## config.mk

```make
export PLATFORM = ihp-sg13g2
export DESIGN_NAME = arbiter_16
export DESIGN_NICKNAME = d
export VERILOG_FILES = /design/src/rtl/arbiter_16.sv
export SDC_FILE = /design/constraint.sdc
export NUM_CORES = 1
export LEC_CHECK = 0
export BUFFER_PORTS_ARGS = -buffer_cell sg13g2_buf_2
export CORE_UTILIZATION = 57
export CTS_BUF_LIST = sg13g2_buf_4 sg13g2_buf_8
export DETAILED_ROUTE_END_ITERATION = 7
export PLACE_DENSITY_LB_ADDON = 0.15
export SYNTH_ARGS = -nofsm -noshare
export SYNTH_HDL_FRONTEND = slang
export SYNTH_SLANG_ARGS = --single-unit
```

## constraint.sdc

```tcl
create_clock -name clk -period 2.5 [get_ports clk]
set_input_delay 0.25 -clock clk [delete_from_list [all_inputs] [get_ports clk]]
set_output_delay 0.25 -clock clk [all_outputs]
set_load 0.02 [all_outputs]
```

## src/rtl/arbiter_16.sv

```systemverilog
// arbiter_16: 16-requester round-robin arbiter with registered one-hot grant.
// A grant is held until the owner pulses done or drops its request. Every
// release is followed by one IDLE cycle before the next grant is issued.
// Optional feature: define ARB_TIMEOUT_EN to force release after HOLD_MAX
// grant cycles, signalled by a one-cycle tmo pulse.
module arbiter_16 #(
    parameter int HOLD_MAX = 15
) (
    input  logic        clk,
    input  logic        rst_n,
    input  logic [15:0] req,
    input  logic        done,
    output logic [15:0] gnt,
    output logic [3:0]  gnt_idx,
    output logic        gnt_valid,
    output logic        tmo
);

    typedef enum logic {
        IDLE  = 1'b0,
        GRANT = 1'b1
    } state_t;

    state_t      state;
    state_t      state_nxt;
    logic        run_q;
    logic [3:0]  ptr;
    logic [3:0]  ptr_nxt;
    logic [15:0] gnt_nxt;
    logic [3:0]  idx_nxt;
    logic        vld_nxt;
    logic        sel_found;
    logic [3:0]  sel_idx;
    logic        owner_rel;
    logic        tmo_nxt;

    if (HOLD_MAX < 1 || HOLD_MAX > 255) begin : g_bad_hold_max
        $error("arbiter_16: HOLD_MAX must be within 1..255");
    end

`ifdef ARB_TIMEOUT_EN
    // Last count value before the forced release fires; the grant then
    // stays visible for exactly HOLD_MAX cycles.
    localparam logic [7:0] HOLD_LAST = 8'(HOLD_MAX - 1);

    logic [7:0] hold_cnt;
    logic [7:0] hold_cnt_nxt;
`endif

    // Owner gives up the grant by strobing done or by dropping its request.
    assign owner_rel = done | ~req[gnt_idx];

    // Rotating-priority search: first set request at or above ptr, wrapping.
    always_comb begin
        logic [3:0] cand;
        cand      = 4'd0;
        sel_found = 1'b0;
        sel_idx   = 4'd0;
        for (int k = 0; k < 16; k++) begin
            cand = ptr + 4'(k);
            if (!sel_found && req[cand]) begin
                sel_found = 1'b1;
                sel_idx   = cand;
            end
        end
    end

    // Next-state and next-output decode; every output is registered below.
    always_comb begin
        state_nxt = state;
        ptr_nxt   = ptr;
        gnt_nxt   = gnt;
        idx_nxt   = gnt_idx;
        vld_nxt   = gnt_valid;
        tmo_nxt   = 1'b0;
`ifdef ARB_TIMEOUT_EN
        hold_cnt_nxt = hold_cnt;
`endif
        case (state)
            IDLE: begin
                gnt_nxt = 16'd0;
                vld_nxt = 1'b0;
                // run_q holds arbitration off for the first edge after reset
                // release so deassertion behaves as if synchronous.
                if (run_q && sel_found) begin
                    state_nxt = GRANT;
                    gnt_nxt   = 16'd1 << sel_idx;
                    idx_nxt   = sel_idx;
                    vld_nxt   = 1'b1;
                    ptr_nxt   = sel_idx + 4'd1;
`ifdef ARB_TIMEOUT_EN
                    hold_cnt_nxt = 8'd0;
`endif
                end
            end
            GRANT: begin
                if (owner_rel) begin
                    state_nxt = IDLE;
                    gnt_nxt   = 16'd0;
                    vld_nxt   = 1'b0;
                end
`ifdef ARB_TIMEOUT_EN
                // A normal release in the same cycle takes precedence, so
                // tmo only fires when the owner is still holding on.
                else if (hold_cnt == HOLD_LAST) begin
                    state_nxt = IDLE;
                    gnt_nxt   = 16'd0;
                    vld_nxt   = 1'b0;
                    tmo_nxt   = 1'b1;
                end else begin
                    hold_cnt_nxt = hold_cnt + 8'd1;
                end
`endif
            end
            default: begin
                state_nxt = IDLE;
                gnt_nxt   = 16'd0;
                vld_nxt   = 1'b0;
            end
        endcase
    end

    // Reset-release qualifier: first edge after rst_n rises only arms it.
    always_ff @(posedge clk or negedge rst_n) begin
        if (!rst_n) begin
            run_q <= 1'b0;
        end else begin
            run_q <= 1'b1;
        end
    end

    // State, pointer and grant registers; reset clears them asynchronously.
    always_ff @(posedge clk or negedge rst_n) begin
        if (!rst_n) begin
            state     <= IDLE;
            ptr       <= 4'd0;
            gnt       <= 16'd0;
            gnt_idx   <= 4'd0;
            gnt_valid <= 1'b0;
        end else begin
            state     <= state_nxt;
            ptr       <= ptr_nxt;
            gnt       <= gnt_nxt;
            gnt_idx   <= idx_nxt;
            gnt_valid <= vld_nxt;
        end
    end

`ifdef ARB_TIMEOUT_EN
    // Hold counter and timeout pulse register.
    always_ff @(posedge clk or negedge rst_n) begin
        if (!rst_n) begin
            hold_cnt <= 8'd0;
            tmo      <= 1'b0;
        end else begin
            hold_cnt <= hold_cnt_nxt;
            tmo      <= tmo_nxt;
        end
    end
`else
    // Without the timeout feature a grant is held indefinitely.
    assign tmo = 1'b0;

    logic unused_tmo;
    assign unused_tmo = tmo_nxt;
`endif

endmodule

```

==> PnR_summary.wiki, run 1 <==
{| class="wikitable"
! Metric !! Value
|-
| Result of the run || finished, violations left
|-
| Violated checks || setup timing
|-
| Antenna violations before repair || 0
|-
| Area of the core || 0.0113 sq mm
|-
| Worst slew slack as a fraction of its limit || approximately nine tenths
|-
| CTS tree || done
|-
| Critical path cell sequence || buf_2 > mux2_2 > and2_1 > a221oi_1 > a22oi_1 > nand3b_1 > nor4_2 > buf_2 > nand3_1 > nand3_1 > buf_2 > a221oi_1 > buf_1 > a221oi_1 > xor2_1 > mux2_1
|-
| Number of sinks handled by clock tree synthesis || 27
|-
| Clock edge transition at the registers on the reported setup and hold paths || 50 ps
|-
| Final instance area || between 0.007 and 0.008 sq mm
|-
| Total via count in the routed design || ~4200
|-
| DPL Wire Length || between 10000 and 15000 um
|-
| Kind of start point of the critical path || flip-flop
|-
| Setup repair after global routing missed its margin || true
|-
| Syn nets || just under 500
|-
| Placement row count || 28
|-
| Post-layout net count || 634
|-
| Buf+Inv Stages, Crit Path || 4
|-
| Final weighted congestion of routability-driven global placement || between 0.5 and 0.6
|-
| Critical path required time || 2580 ps
|-
| Crit path setup slack, layout || -41.4 ps
|-
| Area growth from synthesis to final layout || 18.2%
|-
| Global-route wire length before repair || between 20000 and 30000 um
|-
| Transition time of the tightest slew-check pin || 283 ps
|-
| Sequential fraction of the synthesis area || 20.0%
|-
| Endpoint type of the worst setup path || flip-flop
|-
| Diode insertion count for antenna repair || 0
|-
| Detailed Route WL || 16600 um
|-
| Full die area || 0.0204 sq mm
|-
| Slowest CP cell || sg13g2_dfrbpq_2
|-
| Vert. Die Dim || between 100 and 150 um
|-
| Highest net fanout along the worst path || 5
|-
| Ys flop type || sg13g2_dfrbpq_1
|-
| Hold violation total from the final report || 0
|-
| Final worst clock skew || approximately 1.2 ps
|-
| Well-Tap Cells || 0
|-
| Count of maximum capacitance violations || 0
|-
| Share of the clock period used by the worst path after layout || 102%
|-
| Insertion delay of the later-clocked pin in the worst-skew pair || approximately 190 ps
|-
| Synthesized netlist cell count || 472
|-
| Port-buffer cells || 39
|-
| Total global routing track utilization || ~11%
|-
| Crit Path Class || reg -> reg
|-
| Detailed Routing Iterations Pass 1 || 4
|-
| Leftover overflow at the end of global routing || 0
|-
| Die X || approximately 140 um
|-
| Largest net degree at the start of global routing || 9
|-
| Clock buffer count from CTS || 5
|-
| Seq cells post-synth || 27
|-
| Finish-stage setup viols || 3
|-
| Top Family by Delay on Critical Path || compound AO/OA/AOI/OAI gates
|-
| Starting Density || around 60%
|-
| Mean routed wirelength per cell || 27.1 um
|-
| Final number of max-transition violations || 0
|-
| Remaining number of nets flagged by the antenna check after routing || 0
|-
| Io pins || just over 40
|-
| Count of yosys warnings during synthesis || 1
|-
| Synth Area per Inst || roughly 14 sq um
|-
| Maximum operating frequency || 393 MHz
|-
| Clock Tree Root || sg13g2_buf_4
|-
| Number of violations reported at the end of detailed-routing iteration 0 || around 330
|-
| Number of levels the H-tree was split into || 2
|-
| Period minus WS final || about 2500 ps
|-
| Vias in the first global route || 3993
|-
| Class of the worst hold path || reg -> reg
|-
| CTS Buffer Depth || 2
|-
| Netlist Area Pre-Place || 0.00661 sq mm
|-
| Number of max-fanout violations in the final report || 0
|-
| Post-Place Cells || roughly 560
|-
| Total cell area at the placement stage || approximately 0.0072 sq mm
|-
| Arrival time worst endpoint || roughly 2600 ps
|-
| Post-Layout Cell Count || between 600 and 700
|-
| Layout cell share with drive strength beyond 1 || about a fifth
|-
| Count of cell types in the netlist || 38
|-
| Detailed-route vias per instance || just under 7
|-
| Hold buffers post-CTS || 0
|-
| DRC violations left || 0
|-
| Stage delay of the slowest cell on the critical path || 220 ps
|}
-- cells in the final DEF, fill, tap and decap left out, types with 2 or more instances in the layout --
master | Yosys | layout
sg13g2_dfrbpq_2 | 0 | 3
sg13g2_a21oi_1 | 19 | 17
sg13g2_nor2_1 | 30 | 27
sg13g2_buf_1 | 14 | 105
sg13g2_mux4_1 | 23 | 23
sg13g2_a21oi_2 | 0 | 2
sg13g2_a221oi_1 | 15 | 15
sg13g2_and2_2 | 0 | 2
sg13g2_or4_1 | 3 | 3
sg13g2_buf_4 | 3 | 15
sg13g2_mux2_2 | 2 | 6
sg13g2_nor4_2 | 2 | 4
sg13g2_dfrbpq_1 | 27 | 24
sg13g2_a22oi_1 | 15 | 15
sg13g2_and2_1 | 25 | 23
sg13g2_nand3b_1 | 3 | 3
sg13g2_nand2b_1 | 16 | 13
sg13g2_mux2_1 | 35 | 31
sg13g2_a21o_1 | 5 | 4
sg13g2_nand2b_2 | 0 | 3
sg13g2_buf_8 | 6 | 6
sg13g2_nor2_2 | 2 | 5
sg13g2_nand2_2 | 2 | 5
sg13g2_and3_1 | 2 | 2
sg13g2_xnor2_1 | 8 | 8
sg13g2_buf_2 | 26 | 66
sg13g2_nor2b_1 | 19 | 18
sg13g2_or2_1 | 10 | 9
sg13g2_nand4_1 | 6 | 6
sg13g2_nand2_1 | 33 | 30
sg13g2_nand3_1 | 33 | 33
sg13g2_o21ai_1 | 43 | 43
sg13g2_inv_2 | 2 | 2
sg13g2_nor3_1 | 13 | 13
sg13g2_or3_1 | 4 | 4
sg13g2_inv_1 | 17 | 18
-- layout make-up --
| class | count | area, sq um |
|---|---|---|
| clock buffer | 5 | 72.6 |
| clock inverter | 1 | 5.44 |
| fill | 590 | 3510 |
| inverter | 19 | 107 |
| multi-input combinational | 373 | 4640 |
| sequential | 27 | 1330 |
| tie | 2 | 14.5 |
| timing repair buffer | 187 | 1650 |
-- final timing paths --
kind	cells past startpoint	slack [ps]	end	from
setup / recovery	16	-40	ptr[3]	ptr[1]
hold / removal	2	290	gnt[3]	gnt[3]
setup reg to reg	16	-40	ptr[3]	ptr[1]
hold reg to reg	2	290	gnt[3]	gnt[3]
max in group asynchronous	3	1760	gnt[3]	rst_n
min in group asynchronous	1	300	gnt_idx[1]	rst_n
-- worst reg2reg max path, stage delays in order (launching register included) --
cell and delay [ps]:
sg13g2_dfrbpq_2 220, sg13g2_buf_2 120, sg13g2_mux2_2 220, sg13g2_and2_1 90, sg13g2_a221oi_1 190, sg13g2_a22oi_1 200, sg13g2_nand3b_1 180, sg13g2_nor4_2 190
sg13g2_buf_2 140, sg13g2_nand3_1 90, sg13g2_nand3_1 70, sg13g2_buf_2 100, sg13g2_a221oi_1 110, sg13g2_buf_1 100, sg13g2_a221oi_1 170, sg13g2_xor2_1 150
sg13g2_mux2_1 100
-- sequential cells by signal, summed over array words and instances (netlist names) --
register and cells:
gnt 16, run_q 1, state 1, gnt_valid 1
ptr 4, gnt_idx 4
-- cell families (layout without fill, tap and decap cells) --
family	Yosys count	after routing	share of synthesized area, %
buffers and inverters	70	212	10.9
other	2	2	0.219
AND/OR/NAND/NOR	207	207	28.2
flip-flops	27	27	20.0
AO/OA/AOI/OAI	97	97	15.2
XOR/XNOR	9	9	1.98
multiplexers	60	60	23.5
-- synth_stat cells (3+ instances only) --
| master | number | share of area [%] |
|---|---|---|
| sg13g2_buf_1 | 14 | 1.5 |
| sg13g2_a22oi_1 | 15 | 2.5 |
| sg13g2_or2_1 | 10 | 1.4 |
| sg13g2_a21o_1 | 5 | 0.96 |
| sg13g2_inv_1 | 17 | 1.4 |
| sg13g2_a221oi_1 | 15 | 3.3 |
| sg13g2_o21ai_1 | 43 | 5.9 |
| sg13g2_dfrbpq_1 | 27 | 20 |
| sg13g2_nand3_1 | 33 | 4.5 |
| sg13g2_buf_8 | 6 | 2.1 |
| sg13g2_nor4_1 | 3 | 0.49 |
| sg13g2_xnor2_1 | 8 | 1.8 |
| sg13g2_buf_2 | 26 | 3.6 |
| sg13g2_mux2_1 | 35 | 9.6 |
| sg13g2_or4_1 | 3 | 0.66 |
| sg13g2_and2_1 | 25 | 3.4 |
| sg13g2_nand2b_1 | 16 | 2.2 |
| sg13g2_nand2_1 | 33 | 3.6 |
| sg13g2_nand3b_1 | 3 | 0.58 |
| sg13g2_nor2_1 | 30 | 3.3 |
| sg13g2_buf_4 | 3 | 0.66 |
| sg13g2_nand4_1 | 6 | 0.99 |
| sg13g2_nor3_1 | 13 | 1.8 |
| sg13g2_a21oi_1 | 19 | 2.6 |
| sg13g2_or3_1 | 4 | 0.77 |
| sg13g2_mux4_1 | 23 | 13 |
| sg13g2_nor2b_1 | 19 | 2.6 |
-- routing by layer --
layer   global-route usage [%]  vias to the layer above  wire, um
Metal4                   0.735                        0      1370
Metal2                    26.1                     1965      7960
Metal5                       0                        -         0
Metal3                    17.2                      208      7290
Metal1                       -                     2017         -
-- repair_timing --
item	in CTS	in global routing
resized for setup	6	46
setup endpoints to repair	19	23
setup buffers	6	52
pin swaps	7	42
-- through the flow --
stage	hold WS (ps)	TNS [ps]	util (%)	setup WS, ps
final	288	-68.7	69.0	-41.4
after global routing	282	-2430	69.0	-188
after CTS	290	0	64.4	6.18
after detailed placement	277	-443	63.1	-56.1
after global placement	274	-22.2	63.1	-22.2
after floorplan	323	0	-	168
Power of run 1 is left out: the tool's default activity adds up to more than one toggle a clock period on the data nets, which glitch-free logic cannot reach.
==> run 2: changes to the inputs <==
Settings changed: CAP_MARGIN set to 20, CORE_MARGIN set to 18.
==> run 2 against run 1 <==
Against the previous run:
- the flow still finishes with violations (setup timing)
- global-route usage hardly changed
- sequential share of layout area stayed put
- largest cell class unchanged
- die area is 1.4% higher
==> PnR_summary.wiki, run 2 (synthesized netlist as in run 1, its figures left out) <==
{| class="wikitable"
! Metric !! Value
|-
| Final number of max-transition violations || 0 (unchanged)
|-
| Final design utilization || 69.0% (unchanged)
|-
| Final worst clock skew || 2.61 ps (+1.44 ps)
|-
| Max reg flops || 16 (unchanged)
|-
| Period minus WS final || 2500 ps (-40.3 ps)
|-
| Transition time of the tightest slew-check pin || 266 ps (-16.5 ps)
|-
| Largest net degree at the start of global routing || 9 (unchanged)
|-
| Global routing Metal3 resource utilization || 17.2% (+0.021 points)
|-
| Post-layout net count || 631 (-0.47%)
|-
| Fill cell instance count of the final layout || 598 (+1.4%)
|-
| Vias in the first global route || 3993 (unchanged)
|-
| Starting Density || 58.4% (unchanged)
|-
| Count of maximum capacitance violations || 0 (unchanged)
|-
| Kind of start point of the critical path || flip-flop
|-
| Diode insertion count for antenna repair || 0 (unchanged)
|-
| Setup repair after global routing missed its margin || true
|-
| Well-Tap Cells || 0 (unchanged)
|-
| Worst reg-to-reg path cell count || 16 (unchanged)
|-
| Mean routed wirelength per cell || 27.6 um (+1.9%)
|-
| Clock edge transition at the registers on the reported setup and hold paths || 50 ps (about the same)
|-
| Most common library cell in the layout ignoring fill and taps || sg13g2_buf_1
|-
| Area of the core || 0.0113 sq mm (unchanged)
|-
| Highest net fanout along the worst path || 7 (+2)
|-
| DPL Wire Length || 13400 um (+2.3%)
|-
| Number of max-fanout violations in the final report || 0 (unchanged)
|-
| Register ranked first by flip-flop count || gnt
|-
| CTS tree || done
|-
| Global-route wire length before repair || 25400 um (+1.3%)
|-
| Share of the clock period used by the worst path after layout || 100% (-1.6 points)
|-
| Worst slew slack as a fraction of its limit || 89.4% (+0.66 points)
|-
| Number of violations reported at the end of detailed-routing iteration 0 || 354 (+8.6%)
|-
| Clock Tree Root || sg13g2_buf_4
|-
| Placement row count || 28 (unchanged)
|-
| Maximum operating frequency || 400 MHz (+1.6%)
|-
| DRC violations left || 0 (unchanged)
|-
| Most used cells in the layout excluding fill and tap cells || sg13g2_buf_1 (108), sg13g2_buf_2 (64), sg13g2_o21ai_1 (43)
|-
| Total via count in the routed design || 4089 (-2.4%)
|-
| Leading registers by flop count || gnt x16, gnt_idx x4, ptr x4
|-
| Number of levels the H-tree was split into || 2 (unchanged)
|-
| Full die area || 0.0207 sq mm (+1.4%)
|-
| Area growth from synthesis to final layout || 18.2% (unchanged)
|-
| Io pins || 41 (unchanged)
|-
| Result of the run || finished, violations left
|-
| Layout cell share with drive strength beyond 1 || 19.5% (-0.39 points)
|-
| Leftover overflow at the end of global routing || 0 (unchanged)
|-
| CTS Buffer Depth || 2 (unchanged)
|-
| Post-placement setup slack || -50.7 ps (+5.36 ps)
|-
| Layer with the highest usage after global routing || Metal2
|-
| Crit path setup slack, layout || -1.02 ps (+40.3 ps)
|-
| Crit Path Class || reg -> reg
|-
| Number of sinks handled by clock tree synthesis || 27 (unchanged)
|-
| Insertion delay of the later-clocked pin in the worst-skew pair || 200 ps (about the same)
|-
| Arrival time worst endpoint || 2570 ps (-50 ps)
|-
| Class of the worst hold path || in -> async
|-
| Finish-stage setup viols || 1 (-2)
|-
| Vert. Die Dim || 144 um (+0.70%)
|-
| Total global routing track utilization || 10.7% (about the same)
|-
| Global-route Metal2 utilization || 25.9% (-0.18 points)
|-
| Critical path required time || 2570 ps (about the same)
|-
| Detailed Routing Iterations Pass 1 || 5 (+1)
|-
| Endpoint type of the worst setup path || flip-flop
|-
| Final instance area || 0.00782 sq mm (unchanged)
|-
| Metal4 demand-to-capacity share in global routing || 0.908% (+0.17 points)
|-
| Hold buffers post-CTS || 0 (unchanged)
|-
| Hold violation total from the final report || 0 (unchanged)
|-
| Detailed-route vias per instance || 6.69 (-1.9%)
|-
| Final weighted congestion of routability-driven global placement || 0.543 (-0.62%)
|-
| Violated checks || setup timing
|-
| Detailed Route WL || 16800 um (+1.4%)
|-
| Remaining number of nets flagged by the antenna check after routing || 0 (unchanged)
|-
| Clock buffer count from CTS || 5 (unchanged)
|-
| Total cell area at the placement stage || 0.00731 sq mm (+2.2%)
|-
| Die X || 144 um (+0.70%)
|-
| Antenna violations before repair || 0 (unchanged)
|-
| Port-buffer cells || 39 (unchanged)
|}
## run 2: cell count changes in the layout (fill, tap and decap cells not counted), sizes merged
cell,delta
buf,-3
## run 2: per-stage QoR
stage          std cells  setup TNS [ps]  hold slack [ps]
2_1_floorplan        472               0              323
3_3_place_gp         575               0              271
3_5_place_dp         575            -226              275
4_1_cts              583               0              283
5_1_grt              611           -1620              282
6_report             611           -1.02              287
## run 2: metal layers
metal | wire length, um | up-vias
Metal5 | 9 | -
Metal4 | 953 | 2
Metal3 | 7430 | 164
Metal2 | 8450 | 1906
Metal1 | - | 2017
## run 2: worst paths after layout
check | slack [ps] | from | to
max | -1 | ptr[1] | ptr[1]
min | 290 | rst_n | gnt[2]
max reg2reg | -1 | ptr[1] | ptr[1]
min reg2reg | 290 | gnt[14] | gnt[14]
max in group asynchronous | 1680 | rst_n | state
min in group clk | 290 | gnt[14] | gnt[14]
## run 2: what timing repair did
action	in CTS	in global routing
setup endpoints to repair	12	26
setup buffers	2	30
pin swaps	2	47
resized for setup	5	46
## run 2: final cells by class
| cell class | count | area, sq um | area share [%] |
|---|---|---|---|
| Multi-Input combinational cell | 373 | 4650 | 59.4 |
| Timing Repair Buffer | 184 | 1640 | 21.0 |
| Sequential cell | 27 | 1330 | 17.0 |
| Inverter | 19 | 111 | 1.42 |
| Clock buffer | 5 | 72.6 | 0.928 |
| Tie cell | 2 | 14.5 | 0.186 |
| Clock inverter | 1 | 5.44 | 0.0696 |
## run 2: worst max-delay path, cell delays in order, from the launching register on
cell and delay (ps):
sg13g2_dfrbpq_2 240, sg13g2_buf_4 130, sg13g2_mux2_2 200, sg13g2_a221oi_1 230
sg13g2_buf_1 130, sg13g2_buf_1 80, sg13g2_nor2b_1 110, sg13g2_a22oi_1 100
sg13g2_or4_1 250, sg13g2_nor3_1 100, sg13g2_o21ai_1 120, sg13g2_a21oi_1 110
sg13g2_a221oi_1 120, sg13g2_buf_2 120, sg13g2_nand2_2 70, sg13g2_xnor2_1 110
sg13g2_mux2_1 140
Power of run 2 is left out for the same reason.
